--- config.mk ---
export PLATFORM = ihp-sg13g2
export DESIGN_NAME = dot_product_engine
export DESIGN_NICKNAME = d
export VERILOG_FILES = /design/src/rtl/dot_product_engine.sv
export SDC_FILE = /design/constraint.sdc
export NUM_CORES = 1
export LEC_CHECK = 0
export BUFFER_PORTS_ARGS = -buffer_cell sg13g2_buf_2
export CORE_MARGIN = 20
export CORE_UTILIZATION = 35
export DETAILED_ROUTE_END_ITERATION = 6
export PLACE_DENSITY_LB_ADDON = 0.1
export SLEW_MARGIN = 10
export SYNTH_ARGS = -nofsm -noshare
export SYNTH_HDL_FRONTEND = slang
export SYNTH_SLANG_ARGS = --single-unit
--- constraint.sdc ---
create_clock -name i_clk -period 2.9 [get_ports i_clk]
set_input_delay 0.435 -clock i_clk [delete_from_list [all_inputs] [get_ports i_clk]]
set_output_delay 0.435 -clock i_clk [all_outputs]
set_load 0.02 [all_outputs]
--- src/rtl/dot_product_engine.sv ---
// dot_product_engine
//   Streams VEC_LEN element pairs out of two synchronous-read operand
//   memories (mem1 = vector A, mem2 = vector B), multiplies each pair as
//   signed values and accumulates them. The sum is offered on a
//   valid/ready result port.
//
// Ports
//   i_clk, i_rst            clock, asynchronous active-high reset
//   i_start, i_base_addr    start request (IDLE only), first element address
//   o_a_read_en/_address    read port to mem1
//   i_a_data_in             mem1 registered data_out
//   o_b_read_en/_address    read port to mem2 (same timing/address as A)
//   i_b_data_in             mem2 registered data_out
//   o_busy                  high in every state except IDLE
//   o_result, o_result_valid, i_result_ready   result handshake
module dot_product_engine #(
   parameter int DATA_WIDTH = 8,
   parameter int ADDR_WIDTH = 4,
   parameter int VEC_LEN    = 16,
   parameter int ACC_WIDTH  = 20
) (
   input  logic                  i_clk,
   input  logic                  i_rst,
   input  logic                  i_start,
   input  logic [ADDR_WIDTH-1:0] i_base_addr,
   output logic                  o_a_read_en,
   output logic [ADDR_WIDTH-1:0] o_a_read_address,
   input  logic [DATA_WIDTH-1:0] i_a_data_in,
   output logic                  o_b_read_en,
   output logic [ADDR_WIDTH-1:0] o_b_read_address,
   input  logic [DATA_WIDTH-1:0] i_b_data_in,
   output logic                  o_busy,
   output logic [ACC_WIDTH-1:0]  o_result,
   output logic                  o_result_valid,
   input  logic                  i_result_ready
);

   localparam int CNT_W = ADDR_WIDTH + 1;
   localparam int PW    = 2 * DATA_WIDTH;

   typedef enum logic [1:0] {S_IDLE, S_READ, S_DRAIN, S_DONE} state_t;

   state_t                 r_state;
   state_t                 w_next;
   logic [CNT_W-1:0]       r_cnt;
   logic [ADDR_WIDTH-1:0]  r_addr;
   logic                   r_ren;
   // [0]: memory outputs hold a requested element, [1]: r_prod holds a product
   logic [1:0]             r_vld_pipe;
   logic signed [PW-1:0]   r_prod;
   logic signed [ACC_WIDTH-1:0] r_acc;
   logic signed [ACC_WIDTH-1:0] r_result;
   logic                   r_busy;
   logic                   r_rv;

   logic                   w_accept;
   logic                   w_last_rd;
   logic                   w_last_acc;
   logic                   w_ren_d;
   logic                   w_busy_d;
   logic                   w_rv_d;
   logic signed [PW-1:0]   w_a_ext;
   logic signed [PW-1:0]   w_b_ext;
   logic signed [ACC_WIDTH-1:0] w_prod_ext;
   logic signed [ACC_WIDTH-1:0] w_sum;

   assign w_a_ext    = PW'($signed(i_a_data_in));
   assign w_b_ext    = PW'($signed(i_b_data_in));
   assign w_prod_ext = ACC_WIDTH'(r_prod);
   assign w_sum      = r_acc + w_prod_ext;

   assign w_accept   = (r_state == S_IDLE) && i_start;
   assign w_last_rd  = (r_state == S_READ) && (r_cnt == CNT_W'(VEC_LEN - 1));
   // Final product sits in r_prod once no further data is behind it.
   assign w_last_acc = (r_state == S_DRAIN) && r_vld_pipe[1] && !r_vld_pipe[0];

   // state register
   always_ff @(posedge i_clk or posedge i_rst) begin
      if (i_rst) r_state <= S_IDLE;
      else       r_state <= w_next;
   end

   // next-state logic
   always_comb begin
      w_next = r_state;
      case (r_state)
         S_IDLE:  if (i_start)        w_next = S_READ;
         S_READ:  if (w_last_rd)      w_next = S_DRAIN;
         S_DRAIN: if (w_last_acc)     w_next = S_DONE;
         S_DONE:  if (i_result_ready) w_next = S_IDLE;
         default:                     w_next = S_IDLE;
      endcase
   end

   // output logic: next values of the registered status outputs
   always_comb begin
      w_ren_d  = (w_next == S_READ);
      w_busy_d = (w_next != S_IDLE);
      w_rv_d   = (w_next == S_DONE);
   end

   // datapath and registered outputs
   always_ff @(posedge i_clk or posedge i_rst) begin
      if (i_rst) begin
         r_cnt      <= '0;
         r_addr     <= '0;
         r_ren      <= 1'b0;
         r_vld_pipe <= '0;
         r_prod     <= '0;
         r_acc      <= '0;
         r_result   <= '0;
         r_busy     <= 1'b0;
         r_rv       <= 1'b0;
      end else begin
         r_ren  <= w_ren_d;
         r_busy <= w_busy_d;
         r_rv   <= w_rv_d;

         if (w_accept) begin
            r_addr <= i_base_addr;
            r_cnt  <= '0;
         end else if (r_state == S_READ) begin
            // address wraps naturally at 2**ADDR_WIDTH
            r_addr <= r_addr + 1'b1;
            r_cnt  <= r_cnt + 1'b1;
         end

         r_vld_pipe <= {r_vld_pipe[0], r_ren};
         r_prod     <= w_a_ext * w_b_ext;

         if (w_accept)           r_acc <= '0;
         else if (r_vld_pipe[1]) r_acc <= w_sum;

         if (w_last_acc) r_result <= w_sum;
      end
   end

   assign o_a_read_en      = r_ren;
   assign o_b_read_en      = r_ren;
   assign o_a_read_address = r_addr;
   assign o_b_read_address = r_addr;
   assign o_busy           = r_busy;
   assign o_result         = r_result;
   assign o_result_valid   = r_rv;

endmodule

After elaboration in Yosys (flattened, before gate mapping)
Index checks and enable logic that the tools add are counted.
- bits in registers: 72
- memories kept: 0
- latch bits: 0
- memory bits (writable): 0
- memory bits (read-only): 0
- divide/modulo/power cells: 0
- multipliers: 1
- $lt $le $gt $ge: 0
- bitwise operators: 0
- equal/unequal tests: 6
- multiplexer cells: 11
- shifts and indexed selects: 0
- $add $sub $neg: 3
- reduce and logical (&&, ||, !) cells: 9
- operator list (operator ; count):
    20-bit 2-to-1 mux ; 2
    20-bit by 16-bit adder with 20-bit output ; 1
    8-bit by 8-bit multiplier with 16-bit output ; 1
    5-bit 2-to-1 mux ; 2
    2-bit 2-to-1 mux ; 4
    4-bit 2-to-1 mux ; 2
    2-bit case mux with 4 select lines ; 1
    2-bit == test, second input constant ; 3
    2-bit nonzero test ; 3
    5-bit by 1-bit adder with 5-bit output, second input constant ; 1
    5-bit by 4-bit == test with 1-bit output, second input constant ; 1
    4-bit by 1-bit adder with 4-bit output, second input constant ; 1
    2-bit by 1-bit == test with 1-bit output, second input constant ; 2
    1-bit logical AND ; 4
    2-bit logical NOT ; 1
    1-bit logical NOT ; 1

Longest topological paths before layout
Gate-level depths: netlist of the first run.
- depth after elaboration: 6
- depth in mapped cells: 21

Worst setup path after synthesis of the first run
OpenSTA, ideal clock, no wires.
- path kind: input to register
- start: in i_a_data_in[3]
- end: reg r_prod[14]
- stages: 19
- setup time: 124 ps
- buffers on the path: 2
- required time: 2776 ps
- slack: 165 ps
- data arrival time: 2611 ps
- cells stage by stage: buf_8 -> buf_8 -> nand4_1 -> a21oi_2 -> xnor2_1 -> xnor2_1 -> xnor2_1 -> xnor2_1 -> xor2_1 -> a21oi_2 -> nor4_1 -> nor4_2 -> nor3_1 -> o21ai_1 -> a21oi_2 -> inv_1 -> o21ai_1 -> a21oi_2 -> xnor2_1
- cells in the longest elaborated chain, start to end: 1
- RTL lines (what ; line ; RTL):
    start, declared ; 28 ; input logic [DATA_WIDTH-1:0] i_a_data_in,
    8-bit by 8-bit multiplier with 16-bit output ; 129 ; r_prod <= w_a_ext * w_b_ext;
    end signal, assigned ; 129 ;
    end, declared ; 50 ; logic signed [PW-1:0] r_prod;
No other way between the ends.
A chain may end at the register's enable or synchronous reset.

Final worst setup path of the first run
- start: in i_b_data_in[2]
- end: reg r_prod[13]
- cells in the longest elaborated chain, start to end: 1
- RTL lines (what ; line ; RTL):
    start, declared ; 31 ; input logic [DATA_WIDTH-1:0] i_b_data_in,
    8-bit by 8-bit multiplier with 16-bit output ; 129 ;
No other way between the ends.

==> flow_summary.ini, run 1 <==
[worst_setup_path]
crit_arrival_ns = 2.81
start_kind = input pin
ff2ff_setup_slack_ns = 0.41
critical_path_class = input pin to flop
path_max_fanout = 7
r2r-start = r_acc[0]
required_ns = 3.07
cp-startpoint = i_b_data_in[2]
worstSetupEndpointType = flop

[route]
wirelength_um = 22390
wl_per_cell_um = 19.92
drt_first_pass_iters = 4
vias = 6418
drc = 0
vias_per_cell = 5.710
postRouteAntennaNets = 0
drt_iter0_markers = 220

[timing]
worst_pin_slew_ns = 0.3804
hold_viol = 0
max_freq_ghz = 0.3795
timing.final.ws_setup_ns = 0.2650
slew_headroom_pct = 84.83
timing.hold.ws_ns = 0.2151
slew_viol_final = 0
setup_viol = 0
rsz0062_at_grt = no
finalCriticalPeriod_ns = 2.635
clock_skew_ns = 0.004622
tns_ns = 0
fin_crit_sh_pct = 90.86
drv_fanout = 1

[die]
coreArea_sq_mm = 0.03397
row_count = 48
die_w_um = 227.7
die_area_sq_mm = 0.05183
start_util_pct = 36.29
dieHeight_um = 227.7
ioPinCount = 56
nWellTaps = 0

[power]
vdd_drop_max_v = 0.006970
power_uw = 5891
power_density_mw_per_mm2 = 415.0
p_leak_uw = 1.297

[layout]
n_fill_cell = 2213
layout.cells.most_common = nand2_1
n_antenna_cell = 0
area_growth_pct = 15.15
final_cell_mix = 148 x nand2_1, 143 x buf_1, 108 x o21ai_1, 108 x xnor2_1, 80 x nor2_1
drive_above_1_share_pct = 9.253
nets = 1142

[synth]
syn_area_per_cell_sq_um = 12.87
yosys.area_share.simple_pct = 26.17
yosys_warnings = 1
synth_area_sq_mm = 0.01233
yosys.area_share.xor_xnor_pct = 18.61
syn_nets = 982
synth_mux_area_share_pct = 0.5888
synth_cell_types = 33
yosys_register_bits = 72
ys_seq_area_share_pct = 28.62
synth_compound_gate_area_share_pct = 17.97
synth_comb_area_leader = simple AND/OR/NAND/NOR gates
synth_cells = 958

[grt]
antenna_found_initial = 0
grt.total_usage_pct = 5.965
grt_pass1_vias = 6610
grt_max_degree = 17
grt.overflow.total = 0
grt_pass1_wl_um = 37510

[cts]
cts_tree = done
cts_max_path_buffers = 2
clkTransAtPathRegs_ns = 0.03
cts_sinks = 72
postCtsHoldBufs = 0
htree_levels = 4
cts_buffers = 17
clk_latency_ns = 0.30
cts_root_buffer = buf_8

[worst_hold_path]
worstHoldPathType = flop to flop
worstHoldStart = r_vld_pipe[0]

[placement]
dp_hpwl_um = 18250
port_buffers = 55
pre_cts_slack_ns = -0.06156
gp_congestion = 0.4950

[run]
drv_cap = 0

[run_status]
run_status = complete, but fails checks
violations = max-fanout violations
-- layout make-up --
| cell class | count | area, sq um | area share, % |
|---|---|---|---|
| timing repair buffer | 222 | 1876 | 13.22 |
| multi-input combinational | 770 | 7807 | 55.00 |
| sequential | 72 | 3527 | 24.85 |
| clock inverter | 8 | 43.55 | 0.3068 |
| inverter | 35 | 190.5 | 1.342 |
| clock buffer | 17 | 749.3 | 5.279 |
-- cell families after synthesis --
kind of cell | count (synthesis)
XOR/XNOR | 158
multiplexers | 4
AO/OA/AOI/OAI | 222
AND/OR/NAND/NOR | 386
buffers and inverters | 116
flip-flops | 72
-- critical path, cell delays in order --
cell and delay, ns:
buf_2 0.09, buf_2 0.11, nand4_1 0.13, a21oi_2 0.11
xnor2_1 0.10, xnor2_1 0.16, xnor2_1 0.14, xnor2_1 0.18
xor2_1 0.20, a21oi_2 0.10, nor4_1 0.22, nor4_2 0.11
nor3_1 0.12, o21ai_1 0.11, a21oi_2 0.12, inv_1 0.05
o21ai_1 0.13, buf_1 0.11, xnor2_1 0.08
-- per-layer routing --
layer	track usage, %	routed length [um]
Metal3	9.968	10430
Metal2	14.28	11690
Metal5	0	7
Metal4	0.05951	263
-- per-stage QoR --
step	utilization, %	area (sq um)	cells
3_3_place_gp	39.41	13390	1097
4_1_cts	41.75	14180	1122
3_5_place_dp	39.41	13390	1097
5_1_grt	41.79	14190	1124
6_report	41.79	14190	1124
2_1_floorplan	-	12330	958
-- power breakdown --
group | switching, uW | internal (uW) | total (uW)
Sequential | 240 | 1990 | 2230
Clock | 338 | 832 | 1170
Combinational | 1320 | 1170 | 2490
-- path summary, 6_finish.rpt --
check,cells past startpoint,to
min reg2reg,0,r_vld_pipe[1]
max reg2reg,17,r_acc[17]
min in group asynchronous,2,r_acc[12]
max,19,r_prod[13]
min,0,r_vld_pipe[1]
max in group asynchronous,5,o_result[0]
-- timing repair --
item | CTS | global route
setup endpoints to repair | 0 | 2
resized for setup | 0 | 0
setup buffers | 0 | 2
-- Yosys cell counts --
master / count / share of area [%]
nand2_1: 148 / 8.7
or2_1: 15 / 1.1
a21oi_2: 4 / 0.47
buf_4: 3 / 0.35
buf_1: 56 / 3.3
mux2_1: 4 / 0.59
or3_1: 4 / 0.41
nand2_2: 3 / 0.26
nor4_2: 1 / 0.18
nor2_1: 80 / 4.7
or4_1: 1 / 0.12
nor4_1: 4 / 0.35
xnor2_1: 108 / 13
inv_1: 35 / 1.5
nand3b_1: 8 / 0.82
a221oi_1: 17 / 2.0
a21oi_1: 58 / 4.3
and4_1: 2 / 0.24
o21ai_1: 108 / 7.9
xor2_1: 50 / 5.9
nor2b_1: 19 / 1.4
a21o_1: 13 / 1.3
nor3_1: 20 / 1.5
buf_8: 8 / 1.5
nand4_1: 13 / 1.1
nand2b_1: 20 / 1.5
buf_16: 1 / 0.37
dfrbpq_1: 72 / 29
a22oi_1: 22 / 1.9
nand3_1: 15 / 1.1
buf_2: 13 / 0.96
and3_1: 8 / 0.82
and2_1: 25 / 1.8
-- flip-flops by register name, summed over array words and instances (netlist names) --
name              count
o_a_read_address      4
o_a_read_en           1
o_busy                1
o_result             20
o_result_valid        1
r_acc                20
r_cnt                 5
r_prod               16
r_state               2
r_vld_pipe            2
Power figures use the tool's default switching activity.
==> run 2, diff against run 1 <==
--- a/config.mk
+++ b/config.mk
@@ -6,6 +6,8 @@
 export NUM_CORES = 1
 export LEC_CHECK = 0
 export BUFFER_PORTS_ARGS = -buffer_cell sg13g2_buf_2
+export CELL_PAD_IN_SITES_DETAIL_PLACEMENT = 1
+export CELL_PAD_IN_SITES_GLOBAL_PLACEMENT = 2
 export CORE_MARGIN = 20
 export CORE_UTILIZATION = 35
 export DETAILED_ROUTE_END_ITERATION = 6
==> run 2 against run 1 <==
Against the previous run:
- worst setup slack worse by 0.10 ns
- register-to-register slack worse by 0.08 ns
- sequential share of layout area shrank 0.76 points
- sequential power about the same
- largest cell class unchanged
- non-clock buffer count grew 35
- clock power about the same
- global-route usage rose by 0.82 points
- the flow still finishes with violations (max-fanout violations)
- critical endpoint unchanged
- sequential cell count unchanged
- critical path depth rose by 1
==> flow_summary.ini, run 2 (synthesized netlist as in run 1, its figures left out) <==
[timing]
worst_pin_slew_ns = 0.3771
fin_crit_sh_pct = 94.39
slew_viol_final = 0
slew_headroom_pct = 84.96
hold_viol = 0
clock_skew_ns = 0.003764
tns_ns = 0
setup_viol = 0
finalCriticalPeriod_ns = 2.737
max_freq_ghz = 0.3653
timing.hold.ws_ns = 0.2140
drv_fanout = 1

[route]
wl_per_cell_um = 22.92
vias_per_cell = 5.904
postRouteAntennaNets = 0
drt_iter0_markers = 279
drt_first_pass_iters = 5
drc = 0
vias = 6843
wirelength_um = 26560

[cts]
postCtsHoldBufs = 0
cts_sinks = 72
cts_max_path_buffers = 2
cts_root_buffer = buf_8
clkTransAtPathRegs_ns = 0.03
cts_buffers = 17
cts_tree = done
clk_latency_ns = 0.29
htree_levels = 4

[worst_setup_path]
path_max_fanout = 8
worstSetupEndpointType = flop
required_ns = 3.07
crit_arrival_ns = 2.91
start_kind = input pin
critical_path_class = input pin to flop

[placement]
dp_hpwl_um = 21770
placedCellCount = 1110
port_buffers = 55
gp_congestion = 0.4926

[die]
die_w_um = 227.7
start_util_pct = 36.29
coreArea_sq_mm = 0.03397
dieHeight_um = 227.7
ioPinCount = 56
die_area_sq_mm = 0.05183
nWellTaps = 0
row_count = 48

[power]
switchingPower_uw = 2024
power_density_mw_per_mm2 = 414.0
vdd_drop_max_v = 0.006989
power_frac_comb_pct = 43.7
p_leak_uw = 1.168
p_sw_share_pct = 33.39
p_int_uw = 4036
seq_power_share_pct = 37.0
power_frac_clock_pct = 19.3

[run_status]
violations = max-fanout violations
run_status = complete, but fails checks

[grt]
grt_pass1_vias = 7032
grt.overflow.total = 0
grt_pass1_wl_um = 42750
grt_max_degree = 17
grt.total_usage_pct = 6.786
antenna_found_initial = 0

[layout]
final_cell_mix = 166 x buf_1, 144 x nand2_1, 108 x o21ai_1, 108 x xnor2_1, 79 x nor2_1
fin_util_pct = 43.11
n_antenna_cell = 0
area_growth_pct = 18.78
layout.cells.most_common = buf_1
layout.cells.non_filler = 1159
drive_above_1_share_pct = 11.13
nets = 1177

[worst_hold_path]
worstHoldPathType = flop to flop

[run]
drv_cap = 0
[run 2: final cells by class]
class                           count  area (sq um)
Clock buffer                       17         749.3
Clock inverter                      8         43.55
Fill cell                        2564         19320
Inverter                           35         190.5
Multi-Input combinational cell    770          7869
Sequential cell                    72          3527
Timing Repair Buffer              257          2263
[run 2: per-stage QoR]
step / worst slack (ns) / instance area (sq um) / power (uW)
2_1_floorplan: 0.1653 / 12330 / 4185
3_3_place_gp: -0.06489 / 13420 / 4737
3_5_place_dp: -0.1602 / 13420 / 4869
4_1_cts: 0.1571 / 14210 / 6069
5_1_grt: -0.05331 / 14640 / 6517
6_report: 0.1626 / 14640 / 6062
[run 2: routing by layer]
metal	global-route usage, %	routed length (um)
Metal5	0	7
Metal4	0.01700	523
Metal3	10.34	10960
Metal2	17.58	15080
[run 2: path summary, 6_finish.rpt]
check	end	depth (start not counted)	from	slack, ns
hold / removal	r_vld_pipe[1]	0	r_vld_pipe[0]	0.21
min in group asynchronous	r_acc[15]	2	i_rst	0.50
max in group asynchronous	o_result[4]	5	i_rst	1.67
setup reg to reg	r_acc[17]	17	r_acc[0]	0.33
setup / recovery	r_prod[13]	20	i_a_data_in[2]	0.16
hold reg to reg	r_vld_pipe[1]	0	r_vld_pipe[0]	0.21
[run 2: what timing repair did]
action / in CTS / in global routing
resized for setup: 0 / 41
setup buffers: 0 / 24
endpoints found under the setup margin: 0 / 3
[run 2: critical path: stages]
cell	delay (ns)
buf_4	0.10
buf_8	0.09
nand2_2	0.06
xor2_1	0.20
xnor2_1	0.21
nand2_1	0.10
a221oi_1	0.20
or2_1	0.13
buf_1	0.07
a22oi_1	0.10
a21oi_2	0.13
nor3_2	0.08
nor4_2	0.20
nor3_2	0.08
o21ai_1	0.17
a21oi_2	0.13
o21ai_1	0.12
o21ai_1	0.09
buf_1	0.10
xnor2_1	0.09
[run 2: power groups by stage]
stage          registers [uW]  logic (uW)  clock network (uW)
2_1_floorplan            2230        1950                   0
3_3_place_gp             2230        2500                   0
3_5_place_dp             2260        2610                   0
4_1_cts                  2250        2630                1200
5_1_grt                  2290        2990                1240
6_report                 2240        2650                1170
==> run 3, diff against run 2 <==
--- a/config.mk
+++ b/config.mk
@@ -5,12 +5,12 @@
 export SDC_FILE = /design/constraint.sdc
 export NUM_CORES = 1
 export LEC_CHECK = 0
-export BUFFER_PORTS_ARGS = -buffer_cell sg13g2_buf_2
 export CELL_PAD_IN_SITES_DETAIL_PLACEMENT = 1
 export CELL_PAD_IN_SITES_GLOBAL_PLACEMENT = 2
 export CORE_MARGIN = 20
 export CORE_UTILIZATION = 35
 export DETAILED_ROUTE_END_ITERATION = 6
+export DONT_BUFFER_PORTS = 1
 export PLACE_DENSITY_LB_ADDON = 0.1
 export SLEW_MARGIN = 10
 export SYNTH_ARGS = -nofsm -noshare
==> run 3 against run 2 <==
Against the previous run:
- first-iteration DRC count down 5.0%
- the flow still finishes with violations (max-fanout violations)
- sequential power is 5% higher
- final cell count fell by 18%
- via count is 11% lower
- non-clock buffer count is 212 lower
- clock power hardly changed
- highest routed layer is now Metal4
==> flow_summary.ini, run 3 (synthesized netlist as in run 1, its figures left out) <==
[run_status]
run_status = complete, but fails checks
violations = max-fanout violations

[timing]
setup_viol = 0
timing.hold.ws_ns = 0.2084
slew_viol_final = 0
hold_viol = 0
max_freq_ghz = 0.3764
clock_skew_ns = 0.008420
worst_pin_slew_ns = 0.3744
rsz0062_at_grt = yes
finalCriticalPeriod_ns = 2.657
fin_crit_sh_pct = 91.62
drv_fanout = 1
slew_headroom_pct = 85.07
tns_ns = 0

[grt]
antenna_found_initial = 0
grt_pass1_wl_um = 40740
grt_max_degree = 29
grt_pass1_vias = 6472
grt.overflow.total = 0
grt.total_usage_pct = 6.533

[die]
dieHeight_um = 227.7
ioPinCount = 56
row_count = 48
coreArea_sq_mm = 0.03397
die_w_um = 227.7
die_area_sq_mm = 0.05183
start_util_pct = 36.29
nWellTaps = 0

[layout]
area_growth_pct = 2.664
fin_util_pct = 37.26
drive_above_1_share_pct = 2.957
final_cell_mix = 148 x nand2_1, 108 x o21ai_1, 108 x xnor2_1
nets = 965
layout.cells.most_common = nand2_1
n_antenna_cell = 0

[worst_setup_path]
crit_arrival_ns = 2.83
critical_path_class = input pin to flop
path_max_fanout = 28
worstSetupEndpointType = flop
start_kind = input pin
crit_path_frequent_cell = o21ai_1
reg2reg_depth = 17
cp_cell_sequence = and2_1, a221oi_1, xor2_1, nor2_1, a221oi_1, or2_1, nand4_1, buf_1, a21o_1, a21oi_1, a21o_1, nor3_1, o21ai_1, a21oi_2, o21ai_1, o21ai_1, a21oi_2, xnor2_1
required_ns = 3.07
ff2ff_setup_slack_ns = 0.32
r2r-start = r_acc[2]
cp_slowest_cell = xor2_1
crit-reg2reg-capture = r_acc[17]
max_stage_delay_ns = 0.24

[placement]
dp_hpwl_um = 19710
gp_congestion = 0.4889
port_buffers = 0

[cts]
clkTransAtPathRegs_ns = 0.03
htree_levels = 4
clk_latency_ns = 0.30
cts_root_buffer = buf_8
cts_tree = done
cts_max_path_buffers = 2
cts_buffers = 17
cts_sinks = 72
postCtsHoldBufs = 0

[route]
drt_first_pass_iters = 4
wirelength_um = 25060
postRouteAntennaNets = 0
drt_iter0_markers = 265
vias = 6062
wl_per_cell_um = 26.46
drc = 0
vias_per_cell = 6.401

[worst_hold_path]
worstHoldStart = r_vld_pipe[0]
hold_end = r_vld_pipe[1]
hold_path_depth = 0
worstHoldPathType = flop to flop

[power]
vdd_drop_max_v = 0.006379
p_leak_uw = 1.299
power_density_mw_per_mm2 = 453.2

[run]
drv_cap = 0
[run 3: changes by cell type in the layout (fill, tap and decap cells not counted), sizes merged]
cell | before | now
buf | 274 | 62
[run 3: worst max-delay path, delay by kind of cell]
family | cells | cell delay (ns)
AOI/OAI and AO/OA | 10 | 1.40
xor gates and xnor gates | 2 | 0.33
buffers and inverters | 1 | 0.12
and+or+nand+nor | 5 | 0.52
[run 3: worst max-delay path by stage]
stage / from / to
floorplan: i_a_data_in[3] / r_prod[14]
global placement: i_b_data_in[3] / r_prod[14]
detailed placement: i_b_data_in[3] / r_prod[14]
CTS: i_b_data_in[3] / r_prod[14]
global route: i_a_data_in[3] / r_prod[14]
finish: i_b_data_in[0] / r_prod[14]
[run 3: metal layers]
metal	vias up	part of all wire, %	GRT usage, %	routed length [um]
Metal1	3206	-	-	-
Metal2	2799	56	16.72	14030
Metal3	57	43	10.11	10860
Metal4	0	0.69	0.01700	173
Metal5	-	0	0	0
[run 3: report_power, final]
group          internal, uW  switching, uW  total (uW)
sequential             1990            374        2360
clock                   833            341        1180
combinational          1010           1190        2200
total                  3830           1900        5740
[run 3: metrics by stage]
step / cells / power, uW / instance area [sq um] / setup WS, ns
2_1_floorplan: 958 / 4185 / 12330 / 0.1653
3_3_place_gp: 921 / 4504 / 11850 / -0.01329
3_5_place_dp: 921 / 4598 / 11850 / -0.1714
4_1_cts: 946 / 5800 / 12640 / 0.1295
5_1_grt: 947 / 6154 / 12660 / -0.05502
6_report: 947 / 5735 / 12660 / 0.2431
[run 3: final cells by class]
cell class	count	area (sq um)
fillers	2516	21310
inverters	35	190.5
clock inverters	8	43.55
flip-flops and latches	72	3527
clock buffers	17	749.3
multi-input cells	770	7815
repair buffers	45	330.2
[run 3: repair_timing]
item	in CTS	in global routing
setup endpoints to repair	0	4
gates resized for setup	0	1
hold endpoints to repair	0	0
setup buffers	0	1
